File: src/rtl/two_hot_run_monitor_pkg.sv
// Shared definitions for two_hot_run_monitor.
//   state_t     : FSM encoding; code 2'd3 is unused and recovers to IDLE
//   RUN_CNT_W   : width of the run_cnt output
package two_hot_run_monitor_pkg;

    typedef enum logic [1:0] {
        IDLE  = 2'd0,
        COUNT = 2'd1,
        LATCH = 2'd2
    } state_t;

    localparam int RUN_CNT_W = 8;

endpackage

File: src/rtl/two_hot_run_monitor_sat_counter.sv
// Width-parameterised saturating up-counter.
//   clk, rst : clock, async active-high reset
//   clr      : synchronous clear (wins over inc)
//   inc      : increment request; ignored once at_max
//   count    : current value
//   at_max   : count is all-ones
module sat_counter #(
    parameter int W = 8
) (
    input  logic         clk,
    input  logic         rst,
    input  logic         clr,
    input  logic         inc,
    output logic [W-1:0] count,
    output logic         at_max
);

    assign at_max = &count;

    always_ff @(posedge clk or posedge rst) begin
        if (rst)
            count <= '0;
        else if (clr)
            count <= '0;
        else if (inc && !at_max)
            count <= count + 1'b1;
    end

endmodule

File: src/rtl/two_hot_run_monitor.sv
// Qualifies the exactly-two-high indication: a run of RUN_LEN consecutive
// enabled high samples produces one det pulse and bumps a saturating event
// counter. A new event needs at least one enabled low sample in between.
//   clk, rst : clock, async active-high reset
//   en       : sample enable; disabled edges freeze all state
//   o_in     : upstream detector output
//   clr      : synchronous clear of FSM, counters and sat (highest priority)
//   det      : one-cycle event pulse (registered)
//   run_cnt  : consecutive-high count, saturates at RUN_LEN
//   evt_cnt  : saturating event count
//   sat      : sticky, set on the edge evt_cnt becomes all-ones
module two_hot_run_monitor
    import two_hot_run_monitor_pkg::*;
#(
    parameter int RUN_LEN = 4,
    parameter int CNT_W   = 8
) (
    input  logic                 clk,
    input  logic                 rst,
    input  logic                 en,
    input  logic                 o_in,
    input  logic                 clr,
    output logic                 det,
    output logic [RUN_CNT_W-1:0] run_cnt,
    output logic [CNT_W-1:0]     evt_cnt,
    output logic                 sat
);

    localparam logic [RUN_CNT_W-1:0] RUN_LEN_C = RUN_CNT_W'(RUN_LEN);
    // evt_cnt value one below all-ones: the increment from here saturates
    localparam logic [CNT_W-1:0]     CNT_PEN   = ~CNT_W'(1);

    state_t               state;
    logic [RUN_CNT_W-1:0] run_inc;
    logic                 sample_hi;
    logic                 fire;
    logic                 evt_at_max;

    assign run_inc   = run_cnt + 1'b1;
    assign sample_hi = !clr && en && o_in;

    // Event fires on the sample that completes the run; drives both the
    // registered det pulse and the counter increment on the same edge.
    always_comb begin
        fire = 1'b0;
        if (sample_hi) begin
            if (state == IDLE && RUN_LEN == 1)
                fire = 1'b1;
            else if (state == COUNT && run_inc == RUN_LEN_C)
                fire = 1'b1;
        end
    end

    always_ff @(posedge clk or posedge rst) begin
        if (rst) begin
            state   <= IDLE;
            run_cnt <= '0;
            det     <= 1'b0;
        end else begin
            det <= fire;
            if (clr) begin
                state   <= IDLE;
                run_cnt <= '0;
            end else if (en) begin
                case (state)
                    IDLE: begin
                        if (o_in) begin
                            state   <= (RUN_LEN == 1) ? LATCH : COUNT;
                            run_cnt <= RUN_CNT_W'(1);
                        end
                    end
                    COUNT: begin
                        if (o_in) begin
                            run_cnt <= run_inc;
                            if (run_inc == RUN_LEN_C)
                                state <= LATCH;
                        end else begin
                            state   <= IDLE;
                            run_cnt <= '0;
                        end
                    end
                    LATCH: begin
                        if (!o_in) begin
                            state   <= IDLE;
                            run_cnt <= '0;
                        end
                    end
                    default: begin
                        state   <= IDLE;
                        run_cnt <= '0;
                    end
                endcase
            end
        end
    end

    sat_counter #(.W(CNT_W)) u_evt_cnt (
        .clk    (clk),
        .rst    (rst),
        .clr    (clr),
        .inc    (fire),
        .count  (evt_cnt),
        .at_max (evt_at_max)
    );

    always_ff @(posedge clk or posedge rst) begin
        if (rst)
            sat <= 1'b0;
        else if (clr)
            sat <= 1'b0;
        else if (fire && (evt_cnt == CNT_PEN || evt_at_max))
            sat <= 1'b1;
    end

endmodule

File: config.mk
export PLATFORM = ihp-sg13g2
export DESIGN_NAME = two_hot_run_monitor
export DESIGN_NICKNAME = d
export VERILOG_FILES = /design/src/rtl/two_hot_run_monitor_pkg.sv /design/src/rtl/two_hot_run_monitor_sat_counter.sv /design/src/rtl/two_hot_run_monitor.sv
export SDC_FILE = /design/constraint.sdc
export NUM_CORES = 1
export LEC_CHECK = 0
export ABC_AREA = 0
export BUFFER_PORTS_ARGS = -buffer_cell sg13g2_buf_2
export CORE_UTILIZATION = 25
export CTS_BUF_LIST = sg13g2_buf_8
export DETAILED_ROUTE_END_ITERATION = 8
export PLACE_DENSITY_LB_ADDON = 0.3
export SYNTH_ARGS = -nofsm -noshare
export SYNTH_HDL_FRONTEND = slang
export SYNTH_SLANG_ARGS = --single-unit
File: constraint.sdc
create_clock -name clk -period 1.2 [get_ports clk]
set_clock_uncertainty 0.05 [all_clocks]
set_input_delay 0.12 -clock clk [delete_from_list [all_inputs] [get_ports clk]]
set_output_delay 0.12 -clock clk [all_outputs]
set_load 0.02 [all_outputs]
==> Word level (Yosys, flattened, before mapping) <==
Index checks and enable logic that the tools add are counted.
{ "totals": {"latchBits": 0, "inputBits": 5, "n_memories": 0, "word_cells": 48, "romBits": 0, "regBits": 20, "output_inout_bits": 18, "ram_bits": 0} }
{ "classes": {"n_reduce_logical": 15, "shifts": 0, "n_mux": 19, "n_eq_ne": 7, "div": 0, "add_sub_neg": 2, "n_lt_le_gt_ge": 0, "n_bitwise": 0, "multipliers": 0} }
{ "op_table": {"columns": ["operator", "count"], "rows": [
  ["$mux 8", 7],
  ["$pmux 8 s3", 1],
  ["$add 8x1->8 const B", 2],
  ["$mux 2", 6],
  ["$eq 8x3->1 const B", 1],
  ["$eq 8x8->1 const B", 1],
  ["$reduce_and 8->1", 1],
  ["$ne 3x3->1 const B", 2],
  ["$pmux 2 s3", 1],
  ["$reduce_bool 2->1", 3],
  ["$logic_and 1x1->1", 5],
  ["$mux 1", 4],
  ["$ne 4x3->1 const B", 1],
  ["$reduce_and 4->1", 1],
  ["$reduce_and 3->1", 1],
  ["$eq 2x1->1 const B", 1],
  ["$eq 2x2->1 const B", 1],
  ["$logic_not 1->1", 2],
  ["$logic_not 2->1", 1],
  ["$logic_or 1x1->1", 1]
]} }

==> Longest topological paths before layout <==
Gate-level depths: netlist of the first run.
{ "logic_depth": {"depth_word": 8, "ltp_mapped": 6, "mapped_depth_nobuf": 5} }

==> Cells and area by module <==
Synthesis of the first run repeated with hierarchy kept, for this count alone.
{ "hier_totals": {"cells_unflattened": 125, "hier_area_um2": 1999.5} }
{ "by_module_without_submodules": {"columns": ["mod", "instances", "cells_each", "area_per_inst_um2", "seq_area_each_um2"], "rows": [
  ["two_hot_run_monitor", 1, 80, 1232.0, 587.9],
  ["sat_counter", 1, 45, 767.5, 391.9]
]} }

==> Least setup slack after synthesis of the first run <==
No wires, ideal clock.
{ "synth_path": {"path_kind": "register to register", "from": "register run_cnt[3]", "to": "register u_evt_cnt.count[0]", "setup_ps": 123, "arrival_time_ps": 1071, "stages_incl_launch_ff": 7, "slack_ps": -44, "t_required_ps": 1027, "period_less_slack_ps": 1244, "path_buffers": 1, "path_cell_list": "dfrbpq_1 > or4_1 > or4_1 > buf_4 > nor3_2 > or2_2 > o21ai_1"} }
{ "synth_via": {"elab_chain_len": 7} }
{ "synth_rtl": {"columns": ["item", "line", "source"], "rows": [
  ["start, declared", "two_hot_run_monitor.sv:24", "output logic [RUN_CNT_W-1:0] run_cnt,"],
  ["start signal, assigned", "two_hot_run_monitor.sv:74", "run_cnt <= run_inc;"],
  ["$add 8x1->8", "two_hot_run_monitor.sv:39", "assign run_inc = run_cnt + 1'b1;"],
  ["$eq 8x3->1", "two_hot_run_monitor.sv:49", "else if (state == COUNT && run_inc == RUN_LEN_C)"],
  ["$logic_and 1x1->1", "two_hot_run_monitor.sv:49", null],
  ["$mux 1", "two_hot_run_monitor.sv:49", null],
  ["$mux 1", "two_hot_run_monitor.sv:46", "if (sample_hi) begin"],
  ["$logic_and 1x1->1", "two_hot_run_monitor_sat_counter.sv:25", "else if (inc && !at_max)"],
  ["$reduce_bool 2->1 (no line)", null, null],
  ["end signal, assigned", "two_hot_run_monitor_sat_counter.sv:26", "count <= count + 1'b1;"],
  ["end, declared", "two_hot_run_monitor_sat_counter.sv:14", "output logic [W-1:0] count,"]
]} }
Every way passes these cells.
A chain may end at the register's enable or synchronous reset.

==> Worst setup path in the final report of the first run <==
{ "layout_path": {"from": "register run_cnt[2]", "to": "register u_evt_cnt.count[0]"} }
Same word-level chain as after synthesis.

==> results of run 1 <==
==> how the worst min path moves through the flow <==
stage | startpoint | endpoint | cells past startpoint
after floorplan | clr | state[0] | 2
after global placement | sat | sat | 2
after detailed placement | sat | sat | 2
after CTS | en | run_cnt[0] | 3
after global routing | en | run_cnt[0] | 3
final | en | run_cnt[0] | 3
==> per-stage QoR <==
stage               area, µm²  instances  utilization, %  power [µW]  hold slack [ns]
detailed placement       2280        164            29.6         987            0.225
finish                   2460        174            31.9        1480            0.155
global route             2460        174            31.9        1530            0.173
global placement         2280        164            29.6         985            0.228
CTS                      2420        172            31.3        1490            0.154
floorplan                1990        126               -         964            0.192
==> power groups by stage <==
stage	registers, µW	logic (µW)	clock network, µW
after CTS	914	65.2	507
after floorplan	925	39.9	0
after global routing	914	74.5	536
final	914	66.0	496
after global placement	922	63.1	0
after detailed placement	922	64.8	0
==> critical path, cell delays in order, from the launching register on <==
cell and delay, ns:
dfrbpq_2 0.18, or4_1 0.20, or4_1 0.28, nor3_2 0.11, buf_2 0.13, nand2_1 0.06
o21ai_1 0.05
==> sequential cells by signal, summed over array words and instances, names as in the netlist <==
signal           count
run_cnt              8
state                2
det                  1
u_evt_cnt.count      8
sat                  1
==> final cells by class <==
class	instances	area, µm²
clock buffer	5	118
clock inverter	3	16.3
fill	537	5260
inverter	11	61.7
multi-input combinational	91	914
sequential	20	985
timing repair buffer	44	368
==> what timing repair did <==
item,in CTS,in global routing
pin swaps,1,4
endpoints found under the setup margin,1,10
resized for setup,0,7
setup buffers,0,2
==> cell usage in the layout, fill, tap and decap left out <==
master    count
nand4_1       4
inv_2         1
and2_1        2
nor2_2        2
buf_2        27
and3_1        1
o21ai_1      11
a21o_1        2
or2_2         1
nand2_1       7
a21oi_1      13
or4_1         2
dfrbpq_2      3
nor2b_2       1
nand3_1       4
dfrbpq_1     17
nor2_1       22
and4_1        2
nor3_1        3
buf_1        17
nor4_2        1
nor3_2        2
buf_8         5
inv_1        13
nand2b_1      1
xnor2_1       7
mux2_1        3
==> per-layer routing <==
metal	part of all wire [%]	GRT usage [%]	vias to the layer above
Metal5	0	0	-
Metal4	2.0	0.122	0
Metal3	38	5.12	18
Metal2	60	10.4	446
Metal1	-	-	542
==> kinds of logic (layout without fill, tap and decap cells) <==
group | after synthesis | count (layout)
and+or+nand+nor | 55 | 55
AOI/OAI and AO/OA | 26 | 26
DFF | 20 | 20
buffers and inverters | 15 | 63
xor gates and xnor gates | 7 | 7
muxes | 3 | 3
==> flow_summary.ini, run 1 <==
[synthesis]
syn-num-nets = 131
yosysTopAreaCellShare_pct = 49.4
synth_commonest_cells = nor2_1, dfrbpq_1, a21oi_1
synth-simple-area-share_pct = 24.7
synth_comb_area_leader = simple AND/OR/NAND/NOR gates
synth.largest_area_cell = dfrbpq_1
yosysMostFrequentCell = nor2_1
synthMuxAreaShare_pct = 2.74
synth_cell_type_count = 25
ys_ff_latch = 20
netlist_area_um2 = 1980
synth_xor_area_share_pct = 5.12
synth-compound-area-share_pct = 12.3
ys_seq_area_share_pct = 49.4
yosys_most_used_dff = dfrbpq_1
synth-warning-count = 1
synthCells = 126
synth_area_leaders = dfrbpq_1, nor2_1, a21oi_1
avgSynthCellArea_um2 = 15.7

[routing]
drtAntennaViolNets = 0
drtIter0Drc = 54
drtPass1Iterations = 4
metal2_length_um = 2370
wl_um = 3980
post-route-drc-count = 0
post_drt_via_cell_ratio = 5.78
wl_metal3_um = 1530
avgRoutedWirePerCell_um = 22.9
wl_metal4_um = 79
via_count = 1006

[clock_network]
cts_sinks = 20
cts_root_buf = buf_8
hold_buffers = 0
path_clk_slew_ns = 0.03
cts_tree = done
htreeDepth = 2
cts_buffer_depth = 2
numCtsBuffers = 5
clock_latency_ns = 0.14

[power]
ir_drop_v = 0.00228
p_switching_uw = 226
swShare_pct = 15.3
p_int_uw = 1250
power_frac_seq_pct = 61.9
power_frac_clock_pct = 33.6
p_leak_uw = 0.335
p_comb_share_pct = 4.5
power.density_nw_per_um2 = 599

[worst_setup_path]
crit_path_end_kind = flip-flop
critPathLaunch = run_cnt[2]
crit_required_ns = 1.16
start_kind = flip-flop
cp.arrival_ns = 1.14
reg2reg_from = run_cnt[2]
worstRegToRegCells = 6
ff2ff_setup_slack_ns = 0.02
endpoint = u_evt_cnt.count[0]
worstReg2RegEnd = u_evt_cnt.count[0]
path_max_fanout = 5
crit_type = flip-flop to flip-flop

[placed_design]
gp_congestion = 0.452
dp_hpwl_um = 3110
preCtsSetupSlack_ns = 0.00972
io_buffers = 22

[global_route]
grt_pass1_vias = 1023
grt_antenna_before_repair = 0
overflow = 0
grt_start_max_net_pins = 9
grtUsageTotal_pct = 3.73
grt_pass1_wl_um = 6470

[layout]
num-nets-final = 178
n_antenna_cell = 0
area_growth_pct = 24.2
drive_gt1_share_pct = 24.7

[floorplanning]
ioPinCount = 23
dieArea_um2 = 15400
design.core.area_um2 = 7720
die_w_um = 124
initial_utilization_pct = 25.7
die_y_um = 124
fp-row-count = 23
n_tap_cell = 0

[timing]
fin_crit_sh_pct = 98.3
period_minus_slack_ns = 1.18
fin_tns_setup_ns = 0
setup_violations = 0
setup_ws_ns = 0.0207
rsz0062_at_grt = true
worstMarginPinSlew_ns = 0.240
hold_violations = 0
drv_fanout = 0
max_freq_mhz = 848
slew_headroom_pct = 90.4
final_max_slew_viol_count = 0

[flow_run]
max_cap_viol_count = 0

[status]
status = complete, no violations

[hold_path]
min_path_type = primary input to flip-flop
Note: power is estimated with default switching activity, not from simulation.
==> run 2, diff against run 1 <==
--- a/config.mk
+++ b/config.mk
@@ -7,10 +7,12 @@
 export LEC_CHECK = 0
 export ABC_AREA = 0
 export BUFFER_PORTS_ARGS = -buffer_cell sg13g2_buf_2
+export CORE_MARGIN = 18
 export CORE_UTILIZATION = 25
 export CTS_BUF_LIST = sg13g2_buf_8
 export DETAILED_ROUTE_END_ITERATION = 8
 export PLACE_DENSITY_LB_ADDON = 0.3
+export SLEW_MARGIN = 20
 export SYNTH_ARGS = -nofsm -noshare
 export SYNTH_HDL_FRONTEND = slang
 export SYNTH_SLANG_ARGS = --single-unit
==> flow_summary.ini, run 2 (same netlist as run 1, synthesis figures left out) <==
[placed_design]
dp_hpwl_um = 3040
gp_congestion = 0.452
place_area_um2 = 2270
io_buffers = 22
placed_cells = 163

[layout]
fill_cells = 541
drive_gt1_share_pct = 23.3
area_growth_pct = 23.1
final_common_cell = buf_2
n_antenna_cell = 0
num-nets-final = 176
stdcell_area_um2 = 2440
final_util_pct = 31.6
seqCellArea_um2 = 985
largest_registers = run_cnt x8, u_evt_cnt.count x8, state x2
final_cells = 172
most-common-layout-cells = buf_2, nor2_1, dfrbpq_1, buf_1
multiInputGateArea_um2 = 911

[timing]
hold_violations = 0
period_minus_slack_ns = 1.15
rsz0062_at_grt = true
final_max_slew_viol_count = 0
holdWs_ns = 0.157
setup_violations = 0
fin_tns_setup_ns = 0
slew_headroom_pct = 90.0
worstMarginPinSlew_ns = 0.251
fin_crit_sh_pct = 95.4
drv_fanout = 0
max_freq_mhz = 873

[worst_setup_path]
crit_type = flip-flop to flip-flop
path_cells = or4_1, or4_1, buf_2, o21ai_1, mux2_1, nor2_1
crit_required_ns = 1.17
crit_path_end_kind = flip-flop
cpMostUsedCell = or4_1
path_max_fanout = 5
cp.arrival_ns = 1.12
start_kind = flip-flop
cpPeakStageDelay_ns = 0.24
crit_slowest_cell = or4_1

[clock_network]
cts_sinks = 20
clock_latency_ns = 0.14
numCtsBuffers = 5
hold_buffers = 0
htreeDepth = 2
cts_tree = done
path_clk_slew_ns = 0.03
cts_root_buf = buf_8
cts_buffer_depth = 2

[global_route]
overflow = 0
grt_pass1_vias = 986
grt_antenna_before_repair = 0
grt_start_max_net_pins = 9
grtUsageTotal_pct = 3.73
grt_pass1_wl_um = 6270

[routing]
avgRoutedWirePerCell_um = 22.8
drtIter0Drc = 51
drtAntennaViolNets = 0
wl_um = 3930
drtPass1Iterations = 4
post_drt_via_cell_ratio = 5.78
post-route-drc-count = 0
via_count = 994

[floorplanning]
design.core.area_um2 = 7720
fp-row-count = 23
initial_utilization_pct = 25.7
dieArea_um2 = 15600
ioPinCount = 23
die_y_um = 125
n_tap_cell = 0
die_w_um = 125

[hold_path]
min_path_type = primary input to flip-flop

[power]
p_leak_uw = 0.334
power.density_nw_per_um2 = 606
ir_drop_v = 0.00352

[flow_run]
max_cap_viol_count = 0

[status]
status = complete, no violations
==> run 2: metal layers <==
layer   up-vias  wire (µm)  GRT usage (%)
Metal1      538          -              -
Metal2      442       2300           10.6
Metal3       14       1580           5.04
Metal4        0         48              0
Metal5        -          0              0
==> run 2: area by class of cell <==
class	count	share of cell area (%)
multi-input combinational	91	37.3
sequential	20	40.3
timing repair buffer	42	14.3
clock inverter	3	0.669
inverter	11	2.53
clock buffer	5	4.83
==> run 2: where the power goes <==
group / internal [µW] / switching, µW / total [µW]
combinational: 23.8 / 41.1 / 64.9
clock: 314 / 187 / 501
sequential: 911 / 3.49 / 914
total: 1250 / 231 / 1480
==> run 2: timing repair <==
item / in CTS / in global routing
pin swaps: 1 / 2
setup endpoints to repair: 1 / 6
setup buffers: 0 / 1
resized for setup: 1 / 5
==> run 2: worst max-delay path: cells and delay by family, from the launching register on <==
family / cells / cell delay (ns)
mux: 1 / 0.12
simple gates: 3 / 0.47
flops: 1 / 0.18
compound gates: 1 / 0.09
buf+inv: 1 / 0.12
==> run 2: through the flow <==
step | total power, µW | setup WS (ns)
6_report | 1480 | 0.0546
5_1_grt | 1530 | -0.0175
4_1_cts | 1490 | 0.00775
3_5_place_dp | 987 | 0.00218
3_3_place_gp | 985 | 0.0210
2_1_floorplan | 964 | 0.00402
==> run 2: final timing paths <==
check	from	to	slack, ns	depth (start not counted)
min in group asynchronous	rst	det	0.22	2
max in group asynchronous	rst	run_cnt[5]	0.56	3
setup / recovery	run_cnt[2]	state[0]	0.05	6
setup reg to reg	run_cnt[2]	state[0]	0.05	6
hold reg to reg	sat	sat	0.23	2
hold / removal	en	run_cnt[0]	0.16	3
==> run 3, diff against run 2 <==
--- a/config.mk
+++ b/config.mk
@@ -7,7 +7,7 @@
 export LEC_CHECK = 0
 export ABC_AREA = 0
 export BUFFER_PORTS_ARGS = -buffer_cell sg13g2_buf_2
-export CORE_MARGIN = 18
+export CORE_MARGIN = 20
 export CORE_UTILIZATION = 25
 export CTS_BUF_LIST = sg13g2_buf_8
 export DETAILED_ROUTE_END_ITERATION = 8
@@ -15,4 +15,5 @@
 export SLEW_MARGIN = 20
 export SYNTH_ARGS = -nofsm -noshare
 export SYNTH_HDL_FRONTEND = slang
+export SYNTH_HIERARCHICAL = 1
 export SYNTH_SLANG_ARGS = --single-unit
==> flow_summary.ini, run 3 <==
[status]
status = complete, but fails checks
violations = setup timing

[routing]
drtPass1Iterations = 4
wl_um = 4700
wl_metal3_um = 2160
wl_metal4_um = 124
post_drt_via_cell_ratio = 5.95
via_count = 1148
metal2_length_um = 2410
post-route-drc-count = 0
drtAntennaViolNets = 0
avgRoutedWirePerCell_um = 24.3
drtIter0Drc = 66

[synthesis]
synth_area_leaders = dfrbpq_1, o21ai_1, a21oi_1
syn-num-nets = 130
synth_commonest_cells = dfrbpq_1, o21ai_1, a21oi_1
avgSynthCellArea_um2 = 16.0
yosysTopAreaCellShare_pct = 49.0
synth_cell_type_count = 28
ys_seq_area_share_pct = 49.0
synthCells = 125
yosys_most_used_dff = dfrbpq_1
ys_ff_latch = 20
netlist_area_um2 = 2000
yosysMostFrequentCell = dfrbpq_1
synth-warning-count = 4
synth.largest_area_cell = dfrbpq_1

[clock_network]
path_clk_slew_ns = 0.03
hold_buffers = 0
numCtsBuffers = 5
cts_tree = done
cts_buffer_depth = 2
cts_sinks = 20
cts_root_buf = buf_8
htreeDepth = 2
clock_latency_ns = 0.14

[layout]
area_growth_pct = 33.8
num-nets-final = 197
most-common-layout-cells = buf_1, buf_2, o21ai_1
largest_registers = run_cnt x8, u_evt_cnt/count x8, state x2
seqCellArea_um2 = 987
multiInputGateArea_um2 = 949
drive_gt1_share_pct = 26.4
n_antenna_cell = 0
fill_cells = 496
final_common_cell = buf_1
stdcell_area_um2 = 2680

[hold_path]
min_path_type = primary input to flip-flop

[global_route]
grt_pass1_vias = 1224
grt_pass1_wl_um = 7370
top_usage_layer = Metal2
overflow = 0
metal2_usage_pct = 9.44
metal4_usage_pct = 0.399
grt_start_max_net_pins = 9
grt_antenna_before_repair = 0
grtUsageTotal_pct = 4.06
use_metal3_pct = 6.75

[timing]
drv_fanout = 0
fin_crit_sh_pct = 120
slew_headroom_pct = 90.9
hold_violations = 0
rsz0062_at_grt = true
setup_violations = 10
worstMarginPinSlew_ns = 0.229
setup_ws_ns = -0.238
final_max_slew_viol_count = 0
max_freq_mhz = 695
period_minus_slack_ns = 1.44

[floorplanning]
dieArea_um2 = 16800
design.core.area_um2 = 7380
initial_utilization_pct = 27.1
die_y_um = 129
ioPinCount = 23
n_tap_cell = 0
die_w_um = 129
fp-row-count = 22

[worst_setup_path]
path_cells = and4_2, and3_2, mux2_2, and3_2, buf_8, nand4_1, buf_1, a21oi_1, a21oi_1
cp.buffers_inverters = 2
crit_type = flip-flop to flip-flop
path_max_fanout = 3
crit_path_end_kind = flip-flop
start_kind = flip-flop
cpPeakStageDelay_ns = 0.19
crit_family = simple AND/OR/NAND/NOR gates
cp.arrival_ns = 1.40
crit_required_ns = 1.17
crit_slowest_cell = dfrbpq_2

[placed_design]
dp_hpwl_um = 3540
io_buffers = 22
gp_congestion = 0.504
place_area_um2 = 2420
preCtsSetupSlack_ns = -0.265

[power]
p_leak_uw = 0.305
power.density_nw_per_um2 = 558
total_power_uw = 1490
ir_drop_v = 0.00494

[flow_run]
max_cap_viol_count = 0
run 3: cell count changes after synthesis, moves of 3 or more:
cell / before / now
mux2_1: 3 / 0
nand2_1: 7 / 3
nand3_1: 4 / 7
nor2_1: 24 / 7
o21ai_1: 11 / 18
xnor2_1: 7 / 0
run 3: path summary, 6_finish.rpt:
path | from | end | slack (ns) | cells after the start
max | run_cnt[0] | u_evt_cnt/count[3] | -0.24 | 9
min | clr | u_evt_cnt/count[7] | 0.22 | 3
max reg2reg | run_cnt[0] | u_evt_cnt/count[3] | -0.24 | 9
min reg2reg | sat | sat | 0.24 | 2
max in group asynchronous | rst | run_cnt[2] | 0.63 | 3
min in group asynchronous | rst | det | 0.29 | 2
run 3: what timing repair did:
| item | in CTS | in global routing |
|---|---|---|
| gates resized for setup | 5 | 4 |
| setup buffers | 4 | 4 |
| pin swaps | 9 | 4 |
| endpoints found under the setup margin | 8 | 15 |
run 3: final cells by class:
| cell class | instances | share of cell area (%) |
|---|---|---|
| clock inverters | 3 | 0.610 |
| repair buffers | 62 | 20.2 |
| flip-flops and latches | 20 | 36.9 |
| inverters | 12 | 2.44 |
| clock buffers | 5 | 4.41 |
| multi-input cells | 91 | 35.5 |
run 3: logic make-up (layout without fill, tap and decap cells):
logic type	after synthesis	after routing	synth area share (%)
compound gates	36	36	17.4
xor+xnor	1	1	0.726
simple gates	53	53	27.0
flops	20	20	49.0
mux	1	1	0.998
buf+inv	14	82	4.81
run 3: through the flow:
step	TNS [ns]	util, %	hold WS [ns]	instances
floorplan	-1.80	-	0.123	125
CTS	-1.50	35.6	0.229	191
finish	-1.76	36.2	0.218	193
detailed placement	-1.55	32.8	0.236	179
global route	-2.27	36.2	0.240	193
global placement	-1.39	32.8	0.236	179
run 3: power by group:
group          switching [µW]  internal [µW]
Combinational            46.5           23.8
Sequential               2.30            911
Clock                     196            315
Total                     244           1250
run 3: layer usage:
layer	share of wire, %	vias up
Metal1	-	608
Metal2	51	520
Metal3	46	20
Metal4	2.6	0
Metal5	0	-
run 3: tightest hold or removal path, cell delays in order:
cell and delay, ns:
buf_2 0.07, buf_1 0.14, a21oi_1 0.05
